===== src/rtl/ktc32_mem_pkg.sv =====
// Shared types and defaults for the KTC32 unified-memory arbiter.
package ktc32_mem_pkg;

  typedef enum logic {ARB, LOCKED} arb_state_t;

  typedef enum logic [1:0] {OWN_NONE, OWN_I, OWN_D} mem_owner_t;

  localparam int STARVE_MAX_DEF = 4;
  localparam int AW_DEF         = 32;

  // Width needed to hold a counter value in 0..max.
  function automatic int cnt_width(input int max);
    return (max < 1) ? 1 : $clog2(max + 1);
  endfunction

endpackage


===== src/rtl/arb_starve_cnt.sv =====
// Saturating starvation counter: counts denied fetch cycles, flags when the limit is hit.
module arb_starve_cnt #(
  parameter int MAX = 4,
  parameter int W   = 3
) (
  input  logic         clk,
  input  logic         rst_n,
  input  logic         inc,
  input  logic         clr,
  output logic [W-1:0] cnt,
  output logic         at_max
);

  assign at_max = (cnt == W'(MAX));

  // Clear wins over increment; increment stops at MAX.
  always_ff @(posedge clk or negedge rst_n) begin
    if (!rst_n) begin
      cnt <= '0;
    end else if (clr) begin
      cnt <= '0;
    end else if (inc && !at_max) begin
      cnt <= cnt + 1'b1;
    end
  end

endmodule


===== src/rtl/mem_arbiter.sv =====
// Arbitrates the single-port unified ram between instruction fetch and load/store.
// Data has priority, a starvation counter forces fetch progress, and d_lock holds
// the ram for the data port across read-modify-write sequences.
module mem_arbiter
  import ktc32_mem_pkg::*;
#(
  parameter int STARVE_MAX = STARVE_MAX_DEF,
  parameter int AW         = AW_DEF
) (
  input  logic          clk,
  input  logic          rst_n,
  input  logic          i_req,
  input  logic [AW-1:0] i_addr,
  output logic          i_gnt,
  output logic          i_rvalid,
  output logic [31:0]   i_rdata,
  input  logic          d_req,
  input  logic          d_we,
  input  logic [AW-1:0] d_addr,
  input  logic [31:0]   d_wd,
  input  logic          d_lock,
  output logic          d_gnt,
  output logic          d_rvalid,
  output logic [31:0]   d_rdata,
  output logic          mem_we,
  output logic [AW-1:0] mem_addr,
  output logic [31:0]   mem_wd,
  input  logic [31:0]   mem_rdata
);

  localparam int CW = cnt_width(STARVE_MAX);

  arb_state_t    state, state_nxt;
  logic [CW-1:0] starve_cnt;
  logic          starve_max;
  mem_owner_t    rsp_owner_p1;
  logic [31:0]   rdata_p1;

  arb_starve_cnt #(
    .MAX (STARVE_MAX),
    .W   (CW)
  ) u_starve (
    .clk    (clk),
    .rst_n  (rst_n),
    .inc    (i_req & ~i_gnt),
    .clr    (~i_req | i_gnt),
    .cnt    (starve_cnt),
    .at_max (starve_max)
  );

  // Grant decision and lock FSM next state; nothing is granted while in reset.
  always_comb begin
    state_nxt = state;
    i_gnt     = 1'b0;
    d_gnt     = 1'b0;
    if (rst_n) begin
      case (state)
        ARB: begin
          if (d_req && !(i_req && starve_max)) begin
            d_gnt = 1'b1;
          end else if (i_req) begin
            i_gnt = 1'b1;
          end
          if (d_gnt && d_lock) begin
            state_nxt = LOCKED;
          end
        end
        LOCKED: begin
          // The release cycle itself still belongs to the data port.
          d_gnt = d_req;
          if (!d_lock) begin
            state_nxt = ARB;
          end
        end
        default: state_nxt = ARB;
      endcase
    end
  end

  assign mem_we   = d_gnt & d_we;
  assign mem_addr = i_gnt ? i_addr : d_addr;
  assign mem_wd   = d_wd;

  // Lock FSM state register.
  always_ff @(posedge clk or negedge rst_n) begin
    if (!rst_n) begin
      state <= ARB;
    end else begin
      state <= state_nxt;
    end
  end

  // ---- p0 -> p1: capture ram read data and its owner on the grant edge ----
  // Store acks carry zero data; an ungranted cycle leaves no owner.
  always_ff @(posedge clk or negedge rst_n) begin
    if (!rst_n) begin
      rsp_owner_p1 <= OWN_NONE;
      rdata_p1     <= '0;
    end else if (i_gnt) begin
      rsp_owner_p1 <= OWN_I;
      rdata_p1     <= mem_rdata;
    end else if (d_gnt) begin
      rsp_owner_p1 <= OWN_D;
      rdata_p1     <= d_we ? 32'h0 : mem_rdata;
    end else begin
      rsp_owner_p1 <= OWN_NONE;
    end
  end

  assign i_rvalid = (rsp_owner_p1 == OWN_I);
  assign d_rvalid = (rsp_owner_p1 == OWN_D);
  assign i_rdata  = i_rvalid ? rdata_p1 : 32'h0;
  assign d_rdata  = d_rvalid ? rdata_p1 : 32'h0;

endmodule


===== config.mk =====
export PLATFORM = asap7
export DESIGN_NAME = mem_arbiter
export DESIGN_NICKNAME = d
export VERILOG_FILES = /design/src/rtl/ktc32_mem_pkg.sv /design/src/rtl/arb_starve_cnt.sv /design/src/rtl/mem_arbiter.sv
export SDC_FILE = /design/constraint.sdc
export NUM_CORES = 1
export LEC_CHECK = 0
export BUFFER_PORTS_ARGS = -buffer_cell BUFx2_ASAP7_75t_R
export CAP_MARGIN = 20
export CELL_PAD_IN_SITES_DETAIL_PLACEMENT = 0
export CELL_PAD_IN_SITES_GLOBAL_PLACEMENT = 1
export CORE_MARGIN = 1
export CORE_UTILIZATION = 30
export CORNER = TC
export CTS_CLUSTER_SIZE = 12
export DETAILED_ROUTE_END_ITERATION = 8
export PLACE_DENSITY_LB_ADDON = 0.1
export SYNTH_ARGS = -nofsm -noshare
export SYNTH_HDL_FRONTEND = slang
export SYNTH_SLANG_ARGS = --single-unit
export TNS_END_PERCENT = 100

===== constraint.sdc =====
# times in ps, capacitances in fF
create_clock -name clk -period 400 [get_ports clk]
set_clock_uncertainty 5 [all_clocks]
set_input_delay 60 -clock clk [delete_from_list [all_inputs] [get_ports clk]]
set_output_delay 60 -clock clk [all_outputs]
set_load 5 [all_outputs]

Word-level counts from Yosys, hierarchy flattened
Cells that the tools add are included.
W data, S select, Z words.
{"block": "totals", "register_bits": 38, "in_bits": 134, "out_inout_bits": 133, "wordCells": 44}
{"block": "classes", "n_addsub": 1, "n_eq_ne": 3, "mux": 22, "bitwise_logic": 6, "n_reduce_logical": 8}
{"operator": "$mux W32", "n": 6}
{"operator": "$mux W1", "n": 10}
{"operator": "$mux W3", "n": 2}
{"operator": "$logic_and A1 B1 Y1", "n": 4}
{"operator": "$mux W2", "n": 2}
{"operator": "$pmux W1 S2", "n": 2}
{"operator": "$reduce_bool A2 Y1", "n": 2}
{"operator": "$add A3 B1 Y3 const B", "n": 1}
{"operator": "$eq A3 B3 Y1 const B", "n": 1}
{"operator": "$not A1 Y1", "n": 3}
{"operator": "$and A1 B1 Y1", "n": 2}
{"operator": "$eq A2 B1 Y1 const B", "n": 1}
{"operator": "$eq A2 B2 Y1 const B", "n": 1}
{"operator": "$logic_not A1 Y1", "n": 2}
{"operator": "$or A1 B1 Y1", "n": 1}

Longest topological paths before layout
Gate-level depths: netlist (run 1).
{"block": "depth", "depth_word": 12, "mapped_depth": 5, "mapped_depth_nobuf": 4}

Hierarchy
Synthesis (run 1) repeated with hierarchy kept, for this count alone.
{"block": "unflattened", "hier_cells": 331, "area_unflattened_um2": 39.322}
{"module": "mem_arbiter", "instances": 1, "cells_each": 312, "area_each_um2": 36.683, "seq_area_each_um2": 13.268}
{"module": "arb_starve_cnt", "instances": 1, "cells_each": 19, "area_each_um2": 2.639, "seq_area_each_um2": 1.137}

Least setup slack after synthesis (run 1)
Ideal clock, no wire load.
{"block": "synth_path", "kind": "register to output", "startpoint": "register u_starve.cnt[0]", "endpoint": "output mem_addr[22]", "arrival_time_ps": 226.0, "t_required_ps": 335.0, "slack_ps": 109.0, "stages_incl_launch_ff": 6, "path_buffers": 1, "cell_sequence": "DFFASRHQNx1 AND2x4 AO31x2 NAND2x2 BUFx2 AO21x1"}
{"block": "synth_via", "elab_chain_cells": 8}
{"element": "start: declaration", "line": "arb_starve_cnt.sv:10", "source": "output logic [W-1:0] cnt,"}
{"element": "start signal: assignment", "line": "arb_starve_cnt.sv:23", "source": "cnt <= cnt + 1'b1;"}
{"element": "$eq A3 B3 Y1", "line": "arb_starve_cnt.sv:14", "source": "assign at_max = (cnt == W'(MAX));"}
{"element": "$logic_and A1 B1 Y1", "line": "mem_arbiter.sv:59", "source": "if (d_req && !(i_req && starve_max)) begin"}
{"element": "$logic_not A1 Y1", "line": "mem_arbiter.sv:59"}
{"element": "$logic_and A1 B1 Y1", "line": "mem_arbiter.sv:59"}
{"element": "$mux W1", "line": "mem_arbiter.sv:59"}
{"element": "$mux W1", "line": "mem_arbiter.sv:57", "source": "case (state)"}
{"element": "$mux W1", "line": "mem_arbiter.sv:56", "source": "if (rst_n) begin"}
{"element": "$mux W32", "line": "mem_arbiter.sv:81", "source": "assign mem_addr = i_gnt ? i_addr : d_addr;"}
{"element": "end: declaration", "line": "mem_arbiter.sv:26", "source": "output logic [AW-1:0] mem_addr,"}
Every way passes these cells.

Worst setup path after layout (run 1)
{"block": "layout_path", "startpoint": "register u_starve.cnt[0]", "endpoint": "output mem_addr[10]"}
The elaborated chain is that of the path after synthesis.

==> results.md, run 1 <==
* Worst slew pin tran at about 190 ps
* Rel. slew slack at 0.413
* Fin nets at about 650
* Die Wd at 13.4 um
* Die height at around 13 um
* Drt drc at 0
* Post-synth top area cell: DFFASRHQNx1
* Clock tree from TritonCTS: built
* WHS Path Cells at 2
* Routed vias at around 3800
* # diodes at 0
* Gate Count Post-Synth at around 330
* Hold Buf Count CTS at 0
* Clock Sinks at 38
* Cells after DPL at ~600
* CTS max path bufs at 2
* Routed M2 length at approximately 410 um
* Area grow syn2layout at 40.5%
* Max Fanout on Critical Path at 35
* GRT overflow at 0
* Ports at around 270
* Finished Cell Area at around 55 um^2
* Clock-pin slew on the worst setup and hold paths at between 20 and 25 ps
* TNS Setup at 0 ps
* First-pass iteration count of the detailed router at 2
* Area contributors post-synth: DFFASRHQNx1 (37%), AND3x1 (22%), BUFx2 (11%)
* Final hold vios at 0
* Routed wl M3 at 475 um
* Synth cell types at 22
* Register area at around 14 um^2
* Final setup vio count at 0
* Fmax at around 2600 MHz
* Wire length on M4 at between 150 and 200 um
* Clock Latency Late Sink at between 50 and 60 ps
* Synthesized area at approximately 39 um^2
* Num CTS Buffers at 5
* Yosys top cell area share at 0.369
* Seq/Total Area, Yosys at 0.369
* Seq cells post-synth at 38
* Post-DRT Antenna Nets at 0
* Startpoint types: flip-flop
* Post-Layout Cell Count at about 600
* Nature of the critical path endpoint: primary output
* GP Congestion at approximately 0.56
* Starting density of the core at 0.311
* Num rows at 41
* Static Leak at roughly 43 nW
* DR iter-0 viols at 72
* Warnings from Yosys at 1
* First-pass GRT wire length at between 1500 and 2000 um
* Top FF cell, synth: DFFASRHQNx1
* Asr flop ratio synth at 1.00
* H-tree Lvls at 2
* Vias/cell at 6.34
* CTS Root Cell: BUFx4
* Status: completed
* Min Tclk post-route at ~390 ps
* PwrDens at 5870 nW/um^2
* Footprint of the multi-input gates at around 18 um^2
* CP arrival at between 300 and 400 ps
* Slew Viols, Final at 0
* Tcrit/Tclk final at 0.966
* Global-route usage over all layers at 0.0761
* RSZ-0062 raised after global routing: false
* Share of cells above drive strength 1 at 0.497
* Cell depth of the worst flop-to-flop path at 4
* Max VDD drop at 1.53 mV
* Area post-placement at between 50 and 60 um^2
* Number of global-route vias before repair at about 3700
* Setup CP Type: flip-flop to primary output
* Max_cap viols at 0
* Hold crit path type: input port to flip-flop
* Core box area at about 130 um^2
* Overall power at 0.000322 W
* WP data required at 335 ps
* Largest net degree at the start of global routing at 75
* Fillers at 711
* I/O Buffers at ~200
* Die ar. at about 180 um^2
* DRT Wirelength at about 1200 um
* Final HPWL DP at just over 900 um
* Syn avg cell area at about 0.12 um^2
* Wire length per cell at approximately 2.0 um
-- final cells by class --
type	count	share of cell area
clock inverters	1	0.00159
tie cells	38	0.0303
multi-input cells	184	0.328
inverters	40	0.0319
clock buffers	7	0.0162
flip-flops and latches	38	0.262
repair buffers	213	0.286
well taps	82	0.0436
-- placed cells by master, fill, tap and decap left out, types with 2 or more instances in the layout --
cell type    count
AND3x1         100
AND4x1           2
AO21x1          33
AO32x1           2
AO32x2          30
BUFx2          202
BUFx3           10
BUFx4            5
DFFASRHQNx1     38
INVx1           40
NAND2x1          5
OAI21x1          2
TIEHIx1         38
-- worst paths after layout --
kind | slack (ps) | from | to
setup / recovery | 13 | u_starve.cnt[0]$_DFFE_PN0P_ | mem_addr[10]
hold / removal | 19 | i_req | u_starve.cnt[1]$_DFFE_PN0P_
setup reg to reg | 117 | state$_DFFE_PN0P_ | rdata_p1[20]$_DFFE_PN0P_
hold reg to reg | 65 | rdata_p1[30]$_DFFE_PN0P_ | rdata_p1[30]$_DFFE_PN0P_
max in group asynchronous | 295 | rst_n | rdata_p1[18]$_DFFE_PN0P_
min in group asynchronous | 48 | rst_n | state$_DFFE_PN0P_
-- through the flow --
stage | hold WS (ps) | utilization | setup WS [ps]
finish | 19.3 | 0.437 | 13.4
detailed placement | 65.7 | 0.429 | 69.5
CTS | 17.7 | 0.437 | 12.7
global route | 15.7 | 0.437 | 0.298
floorplan | 33.8 | - | 109
global placement | 65.1 | 0.429 | 72.4
-- kinds of logic after synthesis --
| kind of cell | count (synthesis) | share of synthesized area |
|---|---|---|
| flops | 38 | 0.369 |
| other cells | 1 | 0.00112 |
| buf+inv | 104 | 0.170 |
| simple gates | 113 | 0.257 |
| compound gates | 70 | 0.199 |
| xor+xnor | 1 | 0.00411 |
-- critical path, stage by stage, from the launching register on --
cell,delay [ps]
DFFASRHQNx1,79
AND2x4,33
AO31x2,25
NAND2x2,55
AO21x1,35
BUFx2,28
-- Yosys cell counts (2+ instances only) --
library cell,instances
AND3x1,100
BUFx2,61
INVx1,40
DFFASRHQNx1,38
AO21x1,33
AO32x2,30
NAND2x1,5
BUFx6f,3
AND4x1,2
AO32x1,2
OAI21x1,2
-- sequential cells by signal (all words and copies together), names as in the netlist --
register,count
state,1
u_starve.cnt,3
rdata_p1,32
rsp_owner_p1,2
-- where the power goes --
part / switching, W / total [W] / internal, W
registers: 0.00000595 / 0.000110 / 0.000104
logic: 0.0000751 / 0.000131 / 0.0000562
clock network: 0.0000382 / 0.0000807 / 0.0000426
total: 0.000119 / 0.000322 / 0.000203
-- layer usage --
metal / vias up / track usage / share of wire
M1: 1465 / - / -
M2: 1919 / 0.147 / 0.35
M3: 266 / 0.131 / 0.40
M4: 161 / 0.0528 / 0.14
M5: 10 / 0.0494 / 0.11
M6: 0 / 0.00244 / 0.00085
M7: - / 0 / 0
-- timing repair --
| item | CTS | global route |
|---|---|---|
| setup endpoints to repair | 0 | 1 |
| endpoints found under the hold margin | 0 | 0 |
| gates resized for setup | 0 | 1 |
| setup buffers | 0 | 0 |
Power figures use the tool's default switching activity.
==> run 2: changes to the inputs <==
--- a/config.mk
+++ b/config.mk
@@ -10,7 +10,7 @@
 export CELL_PAD_IN_SITES_DETAIL_PLACEMENT = 0
 export CELL_PAD_IN_SITES_GLOBAL_PLACEMENT = 1
 export CORE_MARGIN = 1
-export CORE_UTILIZATION = 30
+export CORE_UTILIZATION = 28
 export CORNER = TC
 export CTS_CLUSTER_SIZE = 12
 export DETAILED_ROUTE_END_ITERATION = 8
==> constraint.sdc (replaced) <==
# times in ps, capacitances in fF
create_clock -name clk -period 440 [get_ports clk]
set_clock_uncertainty 5 [all_clocks]
set_input_delay 66 -clock clk [delete_from_list [all_inputs] [get_ports clk]]
set_output_delay 66 -clock clk [all_outputs]
set_load 5 [all_outputs]
==> run 2 against run 1 <==
Effect of this change:
- design area decreased by 0.50%
- critical path depth decreased by 1
- non-clock buffer count decreased by 4
- sequential share of layout area increased by 0.13 points
- clock power decreased by 10%
- routed wire length increased by 0.77%
- cell count unchanged
- register-to-register slack improved by 20 ps
- sequential power decreased by 9%
- largest cell class unchanged
==> results.md, run 2 (synthesis results as in run 1) <==
* Status: completed
* GP Congestion at 0.577 (+3.8%)
* Clock Sinks at 38 (unchanged)
* Most flops, register: rdata_p1
* Static Leak at 42.1 nW (-1.5%)
* Nature of the critical path endpoint: primary output
* Post-DRT Antenna Nets at 0 (unchanged)
* CP arrival at 341 ps (+19 ps)
* Share of cells above drive strength 1 at 0.493 (-0.00389)
* Slew Viols, Final at 0 (unchanged)
* GRT overflow at 0 (unchanged)
* Dpl ws at 88.4 ps (+19.0 ps)
* Max VDD drop at 1.55 mV (+1.4%)
* Fin nets at 650 (-0.61%)
* Area grow syn2layout at 39.8%
* Num CTS Buffers at 5 (unchanged)
* Die Wd at 13.8 um (+3.0%)
* Commonest non-fill, non-tap cell in the layout: BUFx2
* Drt drc at 0 (unchanged)
* WP data required at 369 ps (+34 ps)
* Setup CP Type: flip-flop to primary output
* Worst slew pin tran at 217 ps (+28.8 ps)
* Wire length per cell at 1.97 um (+0.77%)
* PwrDens at 5330 nW/um^2 (-9.1%)
* H-tree Lvls at 2 (unchanged)
* Startpoint types: flip-flop
* Global-route usage over all layers at 0.0733 (-0.00283)
* Hold crit path type: input port to flip-flop
* First-pass GRT wire length at 1810 um (+2.7%)
* Tcrit/Tclk final at 0.936
* Final setup vio count at 0 (unchanged)
* Largest net degree at the start of global routing at 72 (-4.0%)
* CP peak stage delay at 83 ps (+4 ps)
* Clock tree from TritonCTS: built
* TNS Setup at 0 ps (unchanged)
* CP cell instances: AND3x1 > NAND2x2 > AO21x1 > BUFx2
* Post-CTS Setup Bufs at 0 (unchanged)
* Delay-heaviest family, CP: simple AND/OR/NAND/NOR gates
* Number of global-route vias before repair at 3721 (+1.5%)
* I/O Buffers at 202 (unchanged)
* Die ar. at 191 um^2 (+6.1%)
* WP buf/inv at 1 (unchanged)
* Critical-path top delay cell: DFFASRHQNx1
* Num rows at 43 (+4.9%)
* # diodes at 0 (unchanged)
* Ports at 267 (unchanged)
* Max reg flops at 32 (unchanged)
* CTS Root Cell: BUFx4
* Rel. slew slack at 0.323 (-0.0901)
* Layout Utilization at 0.400 (-0.0377)
* DR iter-0 viols at 82 (+14%)
* DRT Wirelength at 1190 um (+0.77%)
* Max Fanout on Critical Path at 35 (unchanged)
* RSZ-0062 raised after global routing: false
* Die height at 13.8 um (+3.0%)
* Final HPWL DP at 919 um (-0.16%)
* First-pass iteration count of the detailed router at 4 (+2)
* Fmax at between 2000 and 2500 MHz
* Clock-pin slew on the worst setup and hold paths at 21 ps (-2 ps)
* CTS max path bufs at 2 (unchanged)
* Max_cap viols at 0 (unchanged)
* Starting density of the core at 0.286 (-0.0254)
* Vias/cell at 6.38 (+0.68%)
* Most frequent cells in the layout: BUFx2 (203), AND3x1 (100), INVx1 (40)
* Hold Buf Count CTS at 0 (unchanged)
* Final worst slack at 28.3 ps (+14.8 ps)
* Routed vias at 3847 (+0.68%)
* Min Tclk post-route at ~410 ps
* Final hold vios at 0 (unchanged)
* Largest regs: rdata_p1 x32, u_starve.cnt x3, rsp_owner_p1 x2
* Overall power at 0.000291 W (-9.6%)
* Clock Latency Late Sink at 55 ps (about the same)
* Core box area at 137 um^2 (+8.9%)
* PostCTS Resize Cnt at 0 (unchanged)
-- run 2: cell count changes in the layout (fill, tap and decap cells not counted) --
cell | before | now
BUFx3 | 10 | 7
BUFx2 | 202 | 203
BUFx4f | 1 | 0
INVx4 | 1 | 0
-- run 2: worst reg2reg max path: cells and delay by family (launching register included) --
family	cells	stage delay, ps
simple gates	1	88
flops	1	85
compound gates	2	109
-- run 2: cell type report --
cell class              count  area (um^2)
multi-input cells         184         18.0
flip-flops and latches     38         14.4
well taps                  86         2.51
tie cells                  38         1.66
inverters                  40         1.75
clock buffers               8        0.962
repair buffers            209         15.3
fillers                   742         82.1
-- run 2: metrics by stage --
stage | hold WS, ps | instance area, um^2 | instances
after global placement | 65.7 | 53.6 | 595
after floorplan | 39.8 | 40.7 | 364
after global routing | 22.9 | 54.6 | 603
after detailed placement | 66.5 | 53.6 | 595
after CTS | 24.2 | 54.6 | 603
final | 25.4 | 54.6 | 603
-- run 2: per-layer routing --
layer / global-route usage / part of all wire / wire (um)
M2: 0.140 / 0.34 / 404
M7: 0 / 0 / 0
M3: 0.127 / 0.42 / 493
M4: 0.0596 / 0.17 / 197
M6: 0.00263 / 0.0017 / 2
M5: 0.0387 / 0.073 / 86
-- run 2: worst paths after layout --
check,startpoint,endpoint,slack (ps),cells after the start
max,state$_DFFE_PN0P_,mem_addr[28],28,4
min,i_req,u_starve.cnt[1]$_DFFE_PN0P_,25,2
max reg2reg,state$_DFFE_PN0P_,rdata_p1[15]$_DFFE_PN0P_,136,3
min reg2reg,rdata_p1[30]$_DFFE_PN0P_,rdata_p1[30]$_DFFE_PN0P_,65,2
max in group asynchronous,rst_n,rdata_p1[23]$_DFFE_PN0P_,316,2
min in group asynchronous,rst_n,rdata_p1[2]$_DFFE_PN0P_,51,2
-- run 2: power by group --
group          switching [W]  internal [W]
Clock              0.0000325     0.0000398
Combinational      0.0000684     0.0000504
Sequential        0.00000546     0.0000946
==> run 3: changes to the inputs <==
--- a/config.mk
+++ b/config.mk
@@ -15,6 +15,7 @@
 export CTS_CLUSTER_SIZE = 12
 export DETAILED_ROUTE_END_ITERATION = 8
 export PLACE_DENSITY_LB_ADDON = 0.1
+export SETUP_SLACK_MARGIN = 50.0
 export SYNTH_ARGS = -nofsm -noshare
 export SYNTH_HDL_FRONTEND = slang
 export SYNTH_SLANG_ARGS = --single-unit
==> run 3 against run 2 <==
Effect of this change:
- critical path depth increased by 1
- non-clock buffer count increased by 4
- die area unchanged
- sequential power about the same
==> results.md, run 3 (synthesis results as in run 1) <==
* Status: completed
* CP peak stage delay at 64 ps (-19 ps)
* Min Tclk post-route at 374 ps (-37.4 ps)
* Max reg flops at 32 (unchanged)
* Critical-path top delay cell: DFFASRHQNx1
* DR iter-0 viols at 78 (-4.9%)
* RSZ-0062 raised after global routing: false
* CP cell instances: AND3x2 > BUFx3 > AND3x1 > AO21x1 > BUFx2
* CP arrival at 303 ps (-37 ps)
* Routed M2 length at 410 um (+1.5%)
* Layout Utilization at 0.404 (+0.00416)
* Startpoint types: flip-flop
* Global-route usage over all layers at 0.0735 (+0.000218)
* GRT overflow at 0 (unchanged)
* Starting density of the core at 0.286 (unchanged)
* PwrDens at 5320 nW/um^2 (-0.22%)
* TNS Setup at 0 ps (unchanged)
* Wire length on M4 at 195 um (-1.0%)
* GP Congestion at 0.577 (unchanged)
* Slew Viols, Final at 0 (unchanged)
* Ports at 267 (unchanged)
* Clock Latency Late Sink at 55 ps (about the same)
* Hold crit path type: input port to flip-flop
* Number of global-route vias before repair at 3721 (unchanged)
* Share of cells above drive strength 1 at 0.500 (+0.00677)
* Fillers at 744 (+0.27%)
* First-pass GRT wire length at 1820 um (+0.22%)
* Wire length per cell at 1.97 um (+0.43%)
* Max VDD drop at 1.56 mV (+0.31%)
* Die ar. at 191 um^2 (unchanged)
* WP buf/inv at 2 (+1)
* Cell depth of the worst flop-to-flop path at 4 (+1)
* Max_cap viols at 0 (unchanged)
* Largest net degree at the start of global routing at 72 (unchanged)
* Routed vias at 3857 (+0.26%)
* First-pass iteration count of the detailed router at 4 (unchanged)
* DRT Wirelength at 1200 um (+1.3%)
* Clock tree from TritonCTS: built
* CTS Root Cell: BUFx4
* Core box area at 137 um^2 (unchanged)
* Fmax at 2670 MHz (+10%)
* Rel. slew slack at 0.333 (+0.0104)
* Tcrit/Tclk final at 0.851 (-0.0849)
* Final setup vio count at 0 (unchanged)
* Max Fanout on Critical Path at 25 (-29%)
* # diodes at 0 (unchanged)
* Nature of the critical path endpoint: primary output
* Clock Sinks at 38 (unchanged)
* Die height at 13.8 um (unchanged)
* Die Wd at 13.8 um (unchanged)
* I/O Buffers at 202 (unchanged)
* Most flops, register: rdata_p1
* Fin nets at 655 (+0.77%)
* Final hold vios at 0 (unchanged)
* CTS max path bufs at 2 (unchanged)
* Most frequent cells in the layout: BUFx2 (203), AND3x1 (99), INVx1 (40)
* Delay-heaviest family, CP: simple AND/OR/NAND/NOR gates
* Vias/cell at 6.34 (-0.56%)
* Commonest non-fill, non-tap cell in the layout: BUFx2
* Num CTS Buffers at 5 (unchanged)
* Final HPWL DP at 919 um (unchanged)
* Post-DRT Antenna Nets at 0 (unchanged)
* Num rows at 43 (unchanged)
* WHS Path Cells at 2 (unchanged)
* Setup CP Type: flip-flop to primary output
* WP data required at 369 ps (about the same)
* Drt drc at 0 (unchanged)
* H-tree Lvls at 2 (unchanged)
* Clock-pin slew on the worst setup and hold paths at 21 ps (about the same)
* Area grow syn2layout at 41.2%
* Largest regs: rdata_p1 x32, u_starve.cnt x3, rsp_owner_p1 x2
* Routed wl M3 at 506 um (+2.6%)
* Static Leak at 42.9 nW (+1.9%)
* Worst path depth at 5 (+1)
* Worst slew pin tran at 213 ps (-3.34 ps)
==> run 3: cell count changes in the layout (fill, tap and decap cells not counted) <==
cell | before | now
BUFx3 | 7 | 10
AND3x1 | 100 | 99
AND3x2 | 1 | 2
BUFx6f | 0 | 1
NAND2x2 | 1 | 2
==> run 3: metrics by stage <==
stage	area, um^2	std cells	setup slack, ps	hold slack [ps]	total power, W
after floorplan	40.7	364	143	39.8	0.000199
after global placement	53.6	595	91.4	65.7	0.000221
after detailed placement	53.6	595	88.4	66.5	0.000222
after CTS	54.7	604	49.1	24.2	0.000295
after global routing	55.2	608	53.4	22.9	0.000306
final	55.2	608	65.6	25.9	0.000294
==> run 3: path summary, 6_finish.rpt <==
path | slack, ps | from | end
min in group asynchronous | 52 | rst_n | rdata_p1[2]$_DFFE_PN0P_
setup / recovery | 66 | state$_DFFE_PN0P_ | mem_addr[28]
max in group asynchronous | 317 | rst_n | rdata_p1[23]$_DFFE_PN0P_
hold / removal | 26 | i_req | u_starve.cnt[1]$_DFFE_PN0P_
hold reg to reg | 65 | rdata_p1[30]$_DFFE_PN0P_ | rdata_p1[30]$_DFFE_PN0P_
setup reg to reg | 136 | state$_DFFE_PN0P_ | rdata_p1[15]$_DFFE_PN0P_
==> run 3: layout make-up <==
type,instances,area [um^2],area share
Timing Repair Buffer,213,15.7,0.285
Inverter,40,1.75,0.0317
Clock buffer,8,0.962,0.0174
Tap cell,86,2.51,0.0455
Tie cell,38,1.66,0.0301
Multi-Input combinational cell,185,18.1,0.329
Sequential cell,38,14.4,0.261
==> run 3: power breakdown <==
group	switching [W]	total [W]	leakage (nW)	internal (W)
Clock	0.0000326	0.0000724	1.21	0.0000398
Combinational	0.0000699	0.000122	35.4	0.0000519
Sequential	0.00000475	0.0000994	6.25	0.0000946
==> run 3: what timing repair did <==
action,in CTS,in global routing
setup endpoints to repair,33,33
gates resized for setup,1,4
gates cloned,0,1
hold buffers,0,0
pin swaps,1,0
setup buffers,1,3
==> run 3: per-layer routing <==
| layer | vias to the layer above | global-route usage | part of all wire |
|---|---|---|---|
| M4 | 125 | 0.0596 | 0.16 |
| M3 | 310 | 0.128 | 0.42 |
| M2 | 1938 | 0.140 | 0.34 |
| M5 | 16 | 0.0387 | 0.072 |
| M1 | 1468 | - | - |
| M6 | 0 | 0.00263 | 0.0017 |
| M7 | - | 0 | 0 |
